## src/rtl/flash_read_arbiter.sv

```systemverilog
// Purpose: round-robin arbiter giving two requesters one-at-a-time access to the flash read port.
// Latency: the grant edge is followed by 3 cycles minimum to done; one IDLE cycle separates transactions.
// Backpressure: waitrequest holds ISSUE; a watchdog aborts after TIMEOUT cycles with data=0 + timeout_err.
// Ports:
//   CLK_50M, reset (async, active-high)
//   req0/req1, addr0/addr1                   requester side (level request, address sampled at grant)
//   done0/done1, data0/data1                 one-cycle done pulse and a held read word per requester
//   busy, grant, timeout_err                 status: any transaction, current owner, watchdog abort
//   flash_mem_*                              Avalon-MM read master toward flash_inst
module flash_read_arbiter #(
  parameter int ADDR_W  = 23,
  parameter int DATA_W  = 32,
  parameter int TIMEOUT = 255
) (
  input  logic              CLK_50M,
  input  logic              reset,
  input  logic              req0,
  input  logic              req1,
  input  logic [ADDR_W-1:0] addr0,
  input  logic [ADDR_W-1:0] addr1,
  output logic              done0,
  output logic              done1,
  output logic [DATA_W-1:0] data0,
  output logic [DATA_W-1:0] data1,
  output logic              busy,
  output logic              grant,
  output logic              timeout_err,
  output logic              flash_mem_read,
  output logic [ADDR_W-1:0] flash_mem_address,
  output logic [3:0]        flash_mem_byteenable,
  input  logic              flash_mem_waitrequest,
  input  logic              flash_mem_readdatavalid,
  input  logic [DATA_W-1:0] flash_mem_readdata
);

  localparam int CNT_W = $clog2(TIMEOUT + 1);
  localparam logic [CNT_W-1:0] CNT_MAX = CNT_W'(TIMEOUT);

  typedef enum logic [1:0] {IDLE, ISSUE, WAIT_DATA, RESPOND} state_t;

  state_t            state, state_nxt;
  logic              grant_r;
  logic              last_grant;
  logic              pick;
  logic              timed_out;
  logic [ADDR_W-1:0] addr_r;
  logic [CNT_W-1:0]  cnt;
  logic [CNT_W-1:0]  cnt_inc;
  logic              hit;
  logic              capture;
  logic              abort;

  // Round-robin pick: on a tie the requester that did not go last wins.
  always_comb begin
    pick = req1;
    if (req0 && req1) pick = ~last_grant;
  end

  // Saturating watchdog count; hit means this edge would bring it to TIMEOUT.
  always_comb begin
    cnt_inc = (cnt == CNT_MAX) ? cnt : cnt + 1'b1;
    hit     = (cnt_inc == CNT_MAX);
  end

  // Data arriving on the final allowed cycle is taken rather than aborted.
  assign capture = (state == WAIT_DATA) && flash_mem_readdatavalid;
  assign abort   = hit && ((state == ISSUE) ||
                           ((state == WAIT_DATA) && !flash_mem_readdatavalid));

  // State register
  always_ff @(posedge CLK_50M or posedge reset) begin
    if (reset) state <= IDLE;
    else       state <= state_nxt;
  end

  // Next-state logic
  always_comb begin
    state_nxt = state;
    case (state)
      IDLE:      if (req0 || req1) state_nxt = ISSUE;
      ISSUE:     if (hit) state_nxt = RESPOND;
                 else if (!flash_mem_waitrequest) state_nxt = WAIT_DATA;
      WAIT_DATA: if (capture || hit) state_nxt = RESPOND;
      RESPOND:   state_nxt = IDLE;
      default:   state_nxt = IDLE;
    endcase
  end

  // Transaction datapath: owner, address, watchdog, result words.
  always_ff @(posedge CLK_50M or posedge reset) begin
    if (reset) begin
      grant_r    <= 1'b0;
      last_grant <= 1'b1;
      addr_r     <= '0;
      cnt        <= '0;
      timed_out  <= 1'b0;
      data0      <= '0;
      data1      <= '0;
    end else begin
      case (state)
        IDLE: begin
          if (req0 || req1) begin
            grant_r   <= pick;
            addr_r    <= pick ? addr1 : addr0;
            cnt       <= '0;
            timed_out <= 1'b0;
          end
        end
        ISSUE, WAIT_DATA: begin
          cnt <= cnt_inc;
          if (capture) begin
            if (grant_r) data1 <= flash_mem_readdata;
            else         data0 <= flash_mem_readdata;
          end else if (abort) begin
            timed_out <= 1'b1;
            if (grant_r) data1 <= '0;
            else         data0 <= '0;
          end
        end
        RESPOND: last_grant <= grant_r;
        default: ;
      endcase
    end
  end

  // Outputs decoded from state so reset drops the read strobe immediately.
  always_comb begin
    flash_mem_read = (state == ISSUE);
    busy           = (state != IDLE);
    done0          = (state == RESPOND) && !grant_r;
    done1          = (state == RESPOND) &&  grant_r;
    timeout_err    = (state == RESPOND) &&  timed_out;
  end

  assign grant                = grant_r;
  assign flash_mem_address    = addr_r;
  assign flash_mem_byteenable = 4'hF;

endmodule
```

## config.mk

```make
export PLATFORM = ihp-sg13g2
export DESIGN_NAME = flash_read_arbiter
export DESIGN_NICKNAME = d
export VERILOG_FILES = /design/src/rtl/flash_read_arbiter.sv
export SDC_FILE = /design/constraint.sdc
export NUM_CORES = 1
export LEC_CHECK = 0
export ABC_CLOCK_PERIOD_IN_PS = 6500
export CAP_MARGIN = 20
export CELL_PAD_IN_SITES_DETAIL_PLACEMENT = 1
export CELL_PAD_IN_SITES_GLOBAL_PLACEMENT = 2
export CORE_AREA = 18 18 176 179
export DETAILED_ROUTE_END_ITERATION = 8
export DIE_AREA = 0 0 194 197
export DONT_BUFFER_PORTS = 1
export PLACE_DENSITY_LB_ADDON = 0.1
export SLEW_MARGIN = 15
export SYNTH_ARGS = -nofsm -noshare
export SYNTH_HDL_FRONTEND = slang
export SYNTH_SLANG_ARGS = --single-unit
```

## constraint.sdc

```tcl
create_clock -name CLK_50M -period 6.5 [get_ports CLK_50M]
set_input_delay 1.3 -clock CLK_50M [delete_from_list [all_inputs] [get_ports CLK_50M]]
set_output_delay 1.3 -clock CLK_50M [all_outputs]
set_load 0.005 [all_outputs]
```

==> impl_metrics.csv, run 1 <==
group,metric,value,unit
run_status,outcome,"finished, violations left",
run_status,violations,"fanout limit",
worst_setup_path,cp.required,6.68,ns
clock_network,cts.clk_slew.worst_paths,0.03,ns
pwr,p_leak,879.9,nW
floorplan,num_rows,42,
finish,n_fill_cell,1703,
place,io_buffers,0,
synth,synth_top_area_share,45.33,%
timing,post-route-period-util,35.65,%
synth,synthTopCellsByArea,"dfrbpq_1, nand2_2, mux2_1",
timing,fanout_violations,1,
clock_network,cts_made_buffers,17,
timing,final_hold_viol_count,0,
drt,route.detailed.drc,0,
pwr,ir_drop,2.918,mV
timing,drv_slew,0,
synth,netlist_area,0.01081,mm2
synth,seq_area_frac_synth,45.33,%
worst_setup_path,crit_family,"buffers and inverters",
drt,postRouteWirelength,25130,um
floorplan,start_util,43.25,%
worst_setup_path,path_class,"in2reg",
drt,drt_iter0_drc,199,
finish,areaGrowthSynthToFinish,2.970,%
worst_setup_path,critPathMaxStageDelay,0.28,ns
synth,synth-warning-count,1,
clock_network,postCtsSetupBuffers,0,
clock_network,cts_tree,"built",
drt,firstDrtPassIters,4,
timing,max_slew.worst_pin.slew,0.3497,ns
clock_network,clock_latency,0.30,ns
place,place_ws,3.845,ns
timing,fmax,0.4316,GHz
timing,setup_violations,0,
worst_setup_path,crit_fanout,35,
floorplan,die_area,0.03822,mm2
drt,vias,4596,
clock_network,hold_buffers,0,
worst_setup_path,cp_cell_sequence,"a22oi_1 -> buf_1 -> buf_1 -> buf_1 -> nand2_2 -> nand2_2",
clock_network,cts-root-buf,"buf_8",
timing,fin_ws,4.183,ns
floorplan,core-area,0.02500,mm2
drt,post_drt_via_cell_ratio,6.789,
worst_setup_path,cp_common_cell,"buf_1",
hold_path,hold_path_class,"reg2reg",
clock_network,cts.sinks,100,
drt,wl_per_cell,37.12,um
finish,diodes,0,
synth,synth_top_cell_by_area,"dfrbpq_1",
clock_network,post_cts_resized,0,
synth,synthFlopType,"dfrbpq_1",
timing,fin_tns_setup,0,ns
finish,fin_cells,677,
worst_setup_path,crit_buf_inv,3,
clock_network,clk_path_buf_depth,2,
place,hpwl,20010,um
worst_setup_path,start_kind,"input port",
floorplan,die_w,194,um
timing,slew_headroom,86.05,%
place,dp.cells,648,
pwr,power,2.523,mW
worst_setup_path,cp.arrival,2.50,ns
synth,synth_common_cells,"nand2_2, nand2_1, dfrbpq_1",
synth,ys_ff_latch,100,
place,placed_area,0.01032,mm2
synth,syn_area_per_cell,17.05,um2
floorplan,num_tap_cells,0,
grt,antenna_found_initial,0,
worst_setup_path,crit_slowest_cell,"buf_1",
drt,detail-route-antenna-nets,0,
timing,fin_crit,2.317,ns
grt,grt_pass1_vias,4877,
timing,rsz0062_at_grt,"no",
floorplan,pin_count,181,
synth,yosysMostFrequentCell,"nand2_2",
floorplan,die_h,197,um
worst_setup_path,cp-end-kind,"flop",
grt,grt_usage,8.631,%
finish,nets,751,
pwr,power_density,226.7,mW/mm2
synth,ys_types,30,
grt,grt_max_degree,36,
place,place.gp.congestion,0.5446,
clock_network,ctsHtreeMaxLevel,4,
synth,syn_inst,634,
finish,drive_above_1_share,21.12,%
timing,skew,0.008098,ns
finish,final_area,0.01113,mm2
grt,overflow,0,
run,drv_cap,0,
grt,grt_pass1_wl,37200,um
-- worst min-delay path: stages, from the launching register on --
cell and delay (ns):
dfrbpq_1 0.18, a21oi_1 0.05, nor2_1 0.03
-- path summary, 6_finish.rpt --
check | from | endpoint | slack [ns] | cells past startpoint
worst max-delay path | flash_mem_readdatavalid | data1[26] | 4.18 | 6
worst min-delay path | timed_out | timed_out | 0.29 | 2
worst max register to register | state[0] | data1[26] | 4.60 | 8
worst min register to register | timed_out | timed_out | 0.29 | 2
max in group asynchronous | reset | data1[21] | 4.19 | 5
min in group asynchronous | reset | flash_mem_address[11] | 1.23 | 1
-- report_power, final --
group / internal (mW) / switching (mW) / total [mW]
registers: 1.02 / 0.135 / 1.16
logic: 0.315 / 0.489 / 0.804
clock network: 0.374 / 0.188 / 0.564
-- cell families (layout without fill, tap and decap cells) --
family,Yosys count,in the layout,synth area share (%)
simple gates,268,268,23.02
compound gates,152,152,14.03
flops,100,100,45.33
buf+inv,67,107,9.838
mux,46,46,7.723
other cells,1,4,0.06715
-- final cells by class --
type | count | area (um2) | area share [%]
inverter | 10 | 54.43 | 0.4890
clock buffer | 17 | 749.3 | 6.732
clock inverter | 12 | 65.32 | 0.5868
timing repair buffer | 68 | 493.5 | 4.434
tie | 4 | 29.03 | 0.2608
sequential | 100 | 4899 | 44.01
multi-input combinational | 466 | 4841 | 43.49
-- metal layers --
layer   up-vias  track usage, %  wire [um]
Metal5        -               0          0
Metal4        0               0        165
Metal3       31           14.01      11750
Metal2     2250           21.16      13210
Metal1     2315               -          -
-- per-stage QoR --
step / utilization [%] / hold WS [ns]
2_1_floorplan: - / 0.2606
3_3_place_gp: 41.27 / 0.2725
3_5_place_dp: 41.27 / 0.2820
4_1_cts: 44.53 / 0.2908
5_1_grt: 44.53 / 0.3147
6_report: 44.53 / 0.2853
-- sequential cells by signal, indices dropped and copies added, names as in the netlist --
signal             cells
data0                 32
data1                 32
flash_mem_address     23
cnt                    8
state                  2
grant                  1
last_grant             1
timed_out              1
-- cell usage in the layout, fill, tap and decap left out --
cell,n
nor2_2,1
nor4_2,1
dfrbpq_1,100
a22oi_1,68
and4_1,2
nand2b_1,4
buf_16,16
tiehi,4
nand2b_2,2
and3_1,1
a21oi_1,7
inv_1,22
a21o_1,3
nor2b_1,1
nor2_1,5
or2_1,4
nand2_2,122
a221oi_1,1
nor4_1,1
nor3_1,3
mux2_1,46
buf_8,1
o21ai_1,73
nand3_1,5
nand2_1,110
and2_1,5
buf_1,68
nand4_1,1
No activity file was read; power rests on OpenSTA's default activity.
==> inputs of run 2 (changes only) <==
ABC_CLOCK_PERIOD_IN_PS = 2300   (was 6500)
CORE_AREA = 18 18 182 185   (was 18 18 176 179)
DIE_AREA = 0 0 200 203   (was 0 0 194 197)
clock period = 2.3 ns   (was 6.5 ns; I/O delays follow)
==> run 2 against run 1 <==
  * Non-clock buffer count is 9 higher
  * Total power grew to 2.8 times the previous value
  * Register-to-register slack worse by 3.8 ns
  * The run still ends with fanout limit unresolved
  * Wire length is 1.6% higher
  * Combinational power grew to 2.8 times the previous value
  * Worst hold slack better by 0.0042 ns
  * Largest cell class unchanged
  * Via count is 0.35% higher
  * First-iteration DRC count is 21% higher
==> impl_metrics.csv, run 2 (synthesized netlist as in run 1, its figures left out) <==
group,metric,value,unit
run_status,outcome,"finished, violations left",
run_status,violations,"fanout limit",
grt,grt_usage,8.339,%
floorplan,start_util,40.63,%
floorplan,pin_count,181,
worst_setup_path,crit_fanout,8,
drt,route.detailed.drc,0,
timing,rsz0062_at_grt,"no",
hold_path,hold_path_class,"in2reg",
timing,fin_crit,1.459,ns
clock_network,cts.clk_slew.worst_paths,0.03,ns
clock_network,cts.sinks,100,
worst_setup_path,cp.required,2.48,ns
worst_setup_path,crit_buf_inv,3,
floorplan,core-area,0.02660,mm2
run,drv_cap,0,
place,place.gp.congestion,0.5199,
place,hpwl,20260,um
finish,nets,760,
floorplan,die_w,200,um
timing,skew,0.003872,ns
clock_network,ctsHtreeMaxLevel,4,
worst_setup_path,cp.arrival,1.64,ns
grt,overflow,0,
drt,drt_iter0_drc,241,
worst_setup_path,path_class,"reg2reg",
grt,grt_pass1_wl,38510,um
clock_network,hold_buffers,0,
clock_network,clock_latency,0.30,ns
worst_setup_path,cp-end-kind,"flop",
worst_setup_path,cp_common_cell,"buf_1",
pwr,power_density,636.5,mW/mm2
timing,fin_ws,0.8409,ns
floorplan,die_h,203,um
place,io_buffers,0,
drt,vias,4612,
place,place_ws,0.6971,ns
finish,diodes,0,
worst_setup_path,cp_cell_sequence,"buf_1 -> nand2b_1 -> buf_2 -> buf_1 -> o21ai_1 -> a22oi_1 -> nand2_2",
finish,n_fill_cell,1809,
timing,setup_violations,0,
finish,areaGrowthSynthToFinish,3.743,%
timing,drv_slew,0,
worst_setup_path,critPathMaxStageDelay,0.24,ns
worst_setup_path,crit_family,"buffers and inverters",
finish,drive_above_1_share,22.30,%
drt,wl_per_cell,37.20,um
finish,final_common_cell,"nand2_2",
timing,fin_tns_setup,0,ns
clock_network,post_cts_resized,0,
timing,timing.hold.ws,0.2895,ns
grt,antenna_found_initial,0,
pwr,power,7.138,mW
clock_network,clk_path_buf_depth,2,
pwr,ir_drop,5.928,mV
grt,grt_pass1_vias,4956,
floorplan,die_area,0.04060,mm2
floorplan,num_rows,43,
timing,fmax,0.6853,GHz
clock_network,cts-root-buf,"buf_8",
drt,postRouteWirelength,25520,um
finish,multi_input_area,0.004841,mm2
timing,post-route-period-util,63.44,%
timing,max_slew.worst_pin.slew,0.3312,ns
finish,layout_common_cells,"nand2_2, nand2_1, dfrbpq_1, o21ai_1",
timing,final_hold_viol_count,0,
timing,slew_headroom,86.79,%
grt,grt_max_degree,36,
pwr,p_leak,980.0,nW
finish,regArea,0.004899,mm2
clock_network,cts_made_buffers,17,
drt,detail-route-antenna-nets,0,
clock_network,cts_tree,"built",
worst_setup_path,start_kind,"flop",
finish,utilization,42.15,%
drt,post_drt_via_cell_ratio,6.723,
floorplan,num_tap_cells,0,
clock_network,postCtsSetupBuffers,0,
worst_setup_path,crit_slowest_cell,"nand2b_1",
timing,fanout_violations,1,
drt,firstDrtPassIters,4,
[run 2: changes by cell type in the layout (fill, tap and decap cells not counted), sizes merged]
cell and change:
buf +9
[run 2: routing by layer]
layer / wire (um) / global-route usage, %
Metal4: 463 / 0.1277
Metal5: 0 / 0
Metal2: 13230 / 20.34
Metal3: 11830 / 13.51
[run 2: report_power, final]
group | internal (mW) | switching [mW]
Combinational | 0.909 | 1.37
Clock | 1.06 | 0.544
Sequential | 2.88 | 0.375
[run 2: final timing paths]
kind                       depth (start not counted)             startpoint  slack, ns         to
min reg2reg                                        2              timed_out       0.29  timed_out
min                                                2  flash_mem_waitrequest       0.29   state[0]
max                                                7               state[0]       0.84  data1[20]
max in group asynchronous                          4                  reset       1.35  data1[25]
min in group asynchronous                          2                  reset       0.49   data1[4]
max reg2reg                                        7               state[0]       0.84  data1[20]
[run 2: final cells by class]
type	count	share of cell area, %
Sequential cell	100	43.68
Tie cell	4	0.2589
Multi-Input combinational cell	466	43.16
Clock buffer	17	6.682
Clock inverter	12	0.5824
Inverter	10	0.5015
Timing Repair Buffer	77	5.129
[run 2: per-stage QoR]
stage	instance area, um2	instances
floorplan	10830	637
global placement	10400	657
detailed placement	10400	657
CTS	11210	686
global route	11210	686
finish	11210	686
==> inputs of run 3 (changes only) <==
ABC_AREA = 1   (was not set)
ABC_CLOCK_PERIOD_IN_PS = 1300   (was 2300)
CORE_AREA = 18 18 176 179   (was 18 18 182 185)
DIE_AREA = 0 0 194 197   (was 0 0 200 203)
clock period = 1.3 ns   (was 2.3 ns; I/O delays follow)
==> run 3 against run 2 <==
  * The flow finishes with violations (fanout limit, setup timing)
  * Synthesized cell count fell by 18%
  * Sequential share of layout area increased by 3.0 points
  * Clock power grew 79%
  * Sequential power grew 100%
==> impl_metrics.csv, run 3 <==
group,metric,value,unit
synth,synth_common_cells,"nand2_1, dfrbpq_1, nand4_1",
drt,vias,3850,
worst_setup_path,crit_buf_inv,3,
floorplan,start_util,34.36,%
clock_network,cts-root-buf,"buf_8",
worst_setup_path,worstRegToRegCells,14,
run_status,violations,"fanout limit, setup timing",
synth,netlist_area,0.008589,mm2
floorplan,core-area,0.02500,mm2
clock_network,cts.clk_slew.worst_paths,0.03,ns
clock_network,cts_tree,"built",
drt,wl_metal2,11900,um
timing,drv_slew,0,
worst_setup_path,regToRegSetupSlack,-0.18,ns
timing,fin_ws,-0.1785,ns
floorplan,num_rows,42,
finish,diodes,0,
timing,setup_violations,67,
grt,grt_pass1_wl,31670,um
synth,seq_area_frac_synth,57.04,%
worst_setup_path,crit_fanout,8,
synth,ys_ff_latch,100,
drt,drt_iter0_drc,151,
clock_network,ctsHtreeMaxLevel,4,
drt,routed-wl-metal3,9510,um
worst_setup_path,start_kind,"flop",
worst_setup_path,cp_cell_sequence,"nand2_2 -> nor3_2 -> nand3_1 -> buf_4 -> nor3_2 -> a21oi_2 -> nor2_2 -> nand2_2 -> nand2_2 -> nand3_1 -> buf_8 -> buf_8 -> nand2_2 -> nand2_2",
grt,grt_max_degree,17,
worst_setup_path,reg2reg_to,"data1[26]",
clock_network,cts_made_buffers,17,
grt,grt_pass1_vias,4233,
hold_path,hold_depth,2,
finish,drive_above_1_share,24.76,%
timing,final_hold_viol_count,0,
drt,postRouteWirelength,21490,um
pwr,power,12.14,mW
worst_setup_path,path_class,"reg2reg",
worst_setup_path,crit_family,"simple AND/OR/NAND/NOR gates",
drt,route.detailed.drc,0,
run_status,outcome,"finished, violations left",
pwr,power_density,1155,mW/mm2
synth,synth-warning-count,1,
finish,regArea,0.004904,mm2
finish,n_fill_cell,1714,
finish,layout_common_cells,"dfrbpq_1, buf_1, nand2_1, nand2_2, nand4_1",
worst_setup_path,crit_path_start,"cnt[1]",
worst_setup_path,critPathMaxStageDelay,0.19,ns
finish,areaGrowthSynthToFinish,22.37,%
synth,yosysMostFrequentCell,"nand2_1",
place,hpwl,17340,um
floorplan,die_h,197,um
place,place.gp.congestion,0.5757,
timing,rsz0062_at_grt,"yes",
grt,antenna_found_initial,0,
synth,synthTopCellsByArea,"dfrbpq_1, nand2_1, nand4_1",
finish,multi_input_area,0.003228,mm2
timing,slew_headroom,90.22,%
hold_path,hold_path_class,"in2reg",
finish,nets,709,
timing,timing.hold.ws,0.06524,ns
worst_setup_path,cp-end-kind,"flop",
drt,firstDrtPassIters,4,
worst_setup_path,r2r_start,"cnt[1]",
synth,syn_inst,520,
drt,post_drt_via_cell_ratio,6.034,
synth,ys_types,22,
clock_network,clk_path_buf_depth,2,
place,io_buffers,0,
timing,skew,0.003572,ns
pwr,p_leak,921.1,nW
synth,synthFlopType,"dfrbpq_1",
synth,syn_area_per_cell,16.52,um2
pwr,ir_drop,36.71,mV
floorplan,num_tap_cells,0,
place,place_ws,-0.2471,ns
grt,grt_usage,7.529,%
finish,utilization,42.05,%
run,drv_cap,0,
worst_setup_path,cp_common_cell,"nand2_2",
synth,synth_top_cell_by_area,"dfrbpq_1",
synth,synth_top_area_share,57.04,%
clock_network,clock_latency,0.30,ns
timing,fin_crit,1.479,ns
worst_setup_path,cp.arrival,1.67,ns
worst_setup_path,crit_slowest_cell,"dfrbpq_2",
timing,fmax,0.6764,GHz
floorplan,die_w,194,um
worst_setup_path,cp.required,1.49,ns
drt,wl_per_cell,33.69,um
hold_path,hold_end,"data1[11]",
timing,max_slew.worst_pin.slew,0.2451,ns
grt,overflow,0,
clock_network,cts.sinks,100,
floorplan,die_area,0.03822,mm2
hold_path,worstHoldStart,"flash_mem_readdata[11]",
drt,route.metal4.wl,87,um
floorplan,pin_count,181,
timing,fanout_violations,1,
drt,detail-route-antenna-nets,0,
finish,final_common_cell,"dfrbpq_1",
timing,post-route-period-util,113.7,%
timing,fin_tns_setup,-9.389,ns
-- run 3: cell types whose count changed after synthesis, sizes merged, moves of 3 or more --
cell / before / now
nor2: 6 / 11
nand4: 1 / 65
or2: 4 / 0
and2: 5 / 0
o21ai: 73 / 16
nand2b: 6 / 2
a22oi: 68 / 23
inv: 10 / 43
buf: 57 / 43
a21oi: 7 / 27
xnor2: 0 / 3
mux2: 46 / 0
nand2: 232 / 172
-- run 3: what timing repair did --
| action | CTS | global route |
|---|---|---|
| setup endpoints to repair | 67 | 74 |
| hold endpoints to repair | 0 | 0 |
| resized for setup | 23 | 31 |
| setup buffers | 10 | 4 |
| hold buffers | 0 | 0 |
| pin swaps | 1 | 0 |
-- run 3: report_power, final --
part,internal (mW),switching [mW]
registers,5.93,0.746
logic,1.06,1.53
clock network,1.90,0.969
total,8.89,3.25
-- run 3: kinds of logic (layout without fill, tap and decap cells) --
| family | count (synthesis) | in the layout | share of synthesized area (%) |
|---|---|---|---|
| AOI/OAI and AO/OA | 67 | 67 | 7.595 |
| xor gates and xnor gates | 3 | 3 | 0.5070 |
| buffers and inverters | 86 | 201 | 7.795 |
| DFF | 100 | 100 | 57.04 |
| other | 1 | 4 | 0.08450 |
| and+or+nand+nor | 263 | 263 | 26.98 |
-- run 3: layout make-up --
class,instances,share of cell area (%)
clock inverter,12,0.6214
sequential,100,46.66
inverter,43,2.348
multi-input combinational,333,30.71
tie,4,0.2762
timing repair buffer,126,12.05
clock buffer,20,7.336
-- run 3: metrics by stage --
stage,std cells,cell area [um2]
global placement,594,9275
CTS,636,10310
floorplan,523,8687
detailed placement,594,9275
finish,638,10510
global route,638,10510
-- run 3: how the worst max path moves through the flow --
stage | to | slack (ns) | cells past startpoint
2_1_floorplan | data0[27] | -0.06 | 13
3_3_place_gp | data0[26] | -0.21 | 13
3_5_place_dp | data1[9] | -0.25 | 14
4_1_cts | data1[10] | -0.15 | 14
5_1_grt | data1[22] | -0.28 | 14
6_report | data1[26] | -0.18 | 14
-- run 3: routing by layer --
layer	vias to the layer above	track usage, %	part of all wire [%]
Metal4	0	0	0.40
Metal2	1787	18.82	55
Metal3	21	11.92	44
Metal1	2042	-	-
Metal5	-	0	0
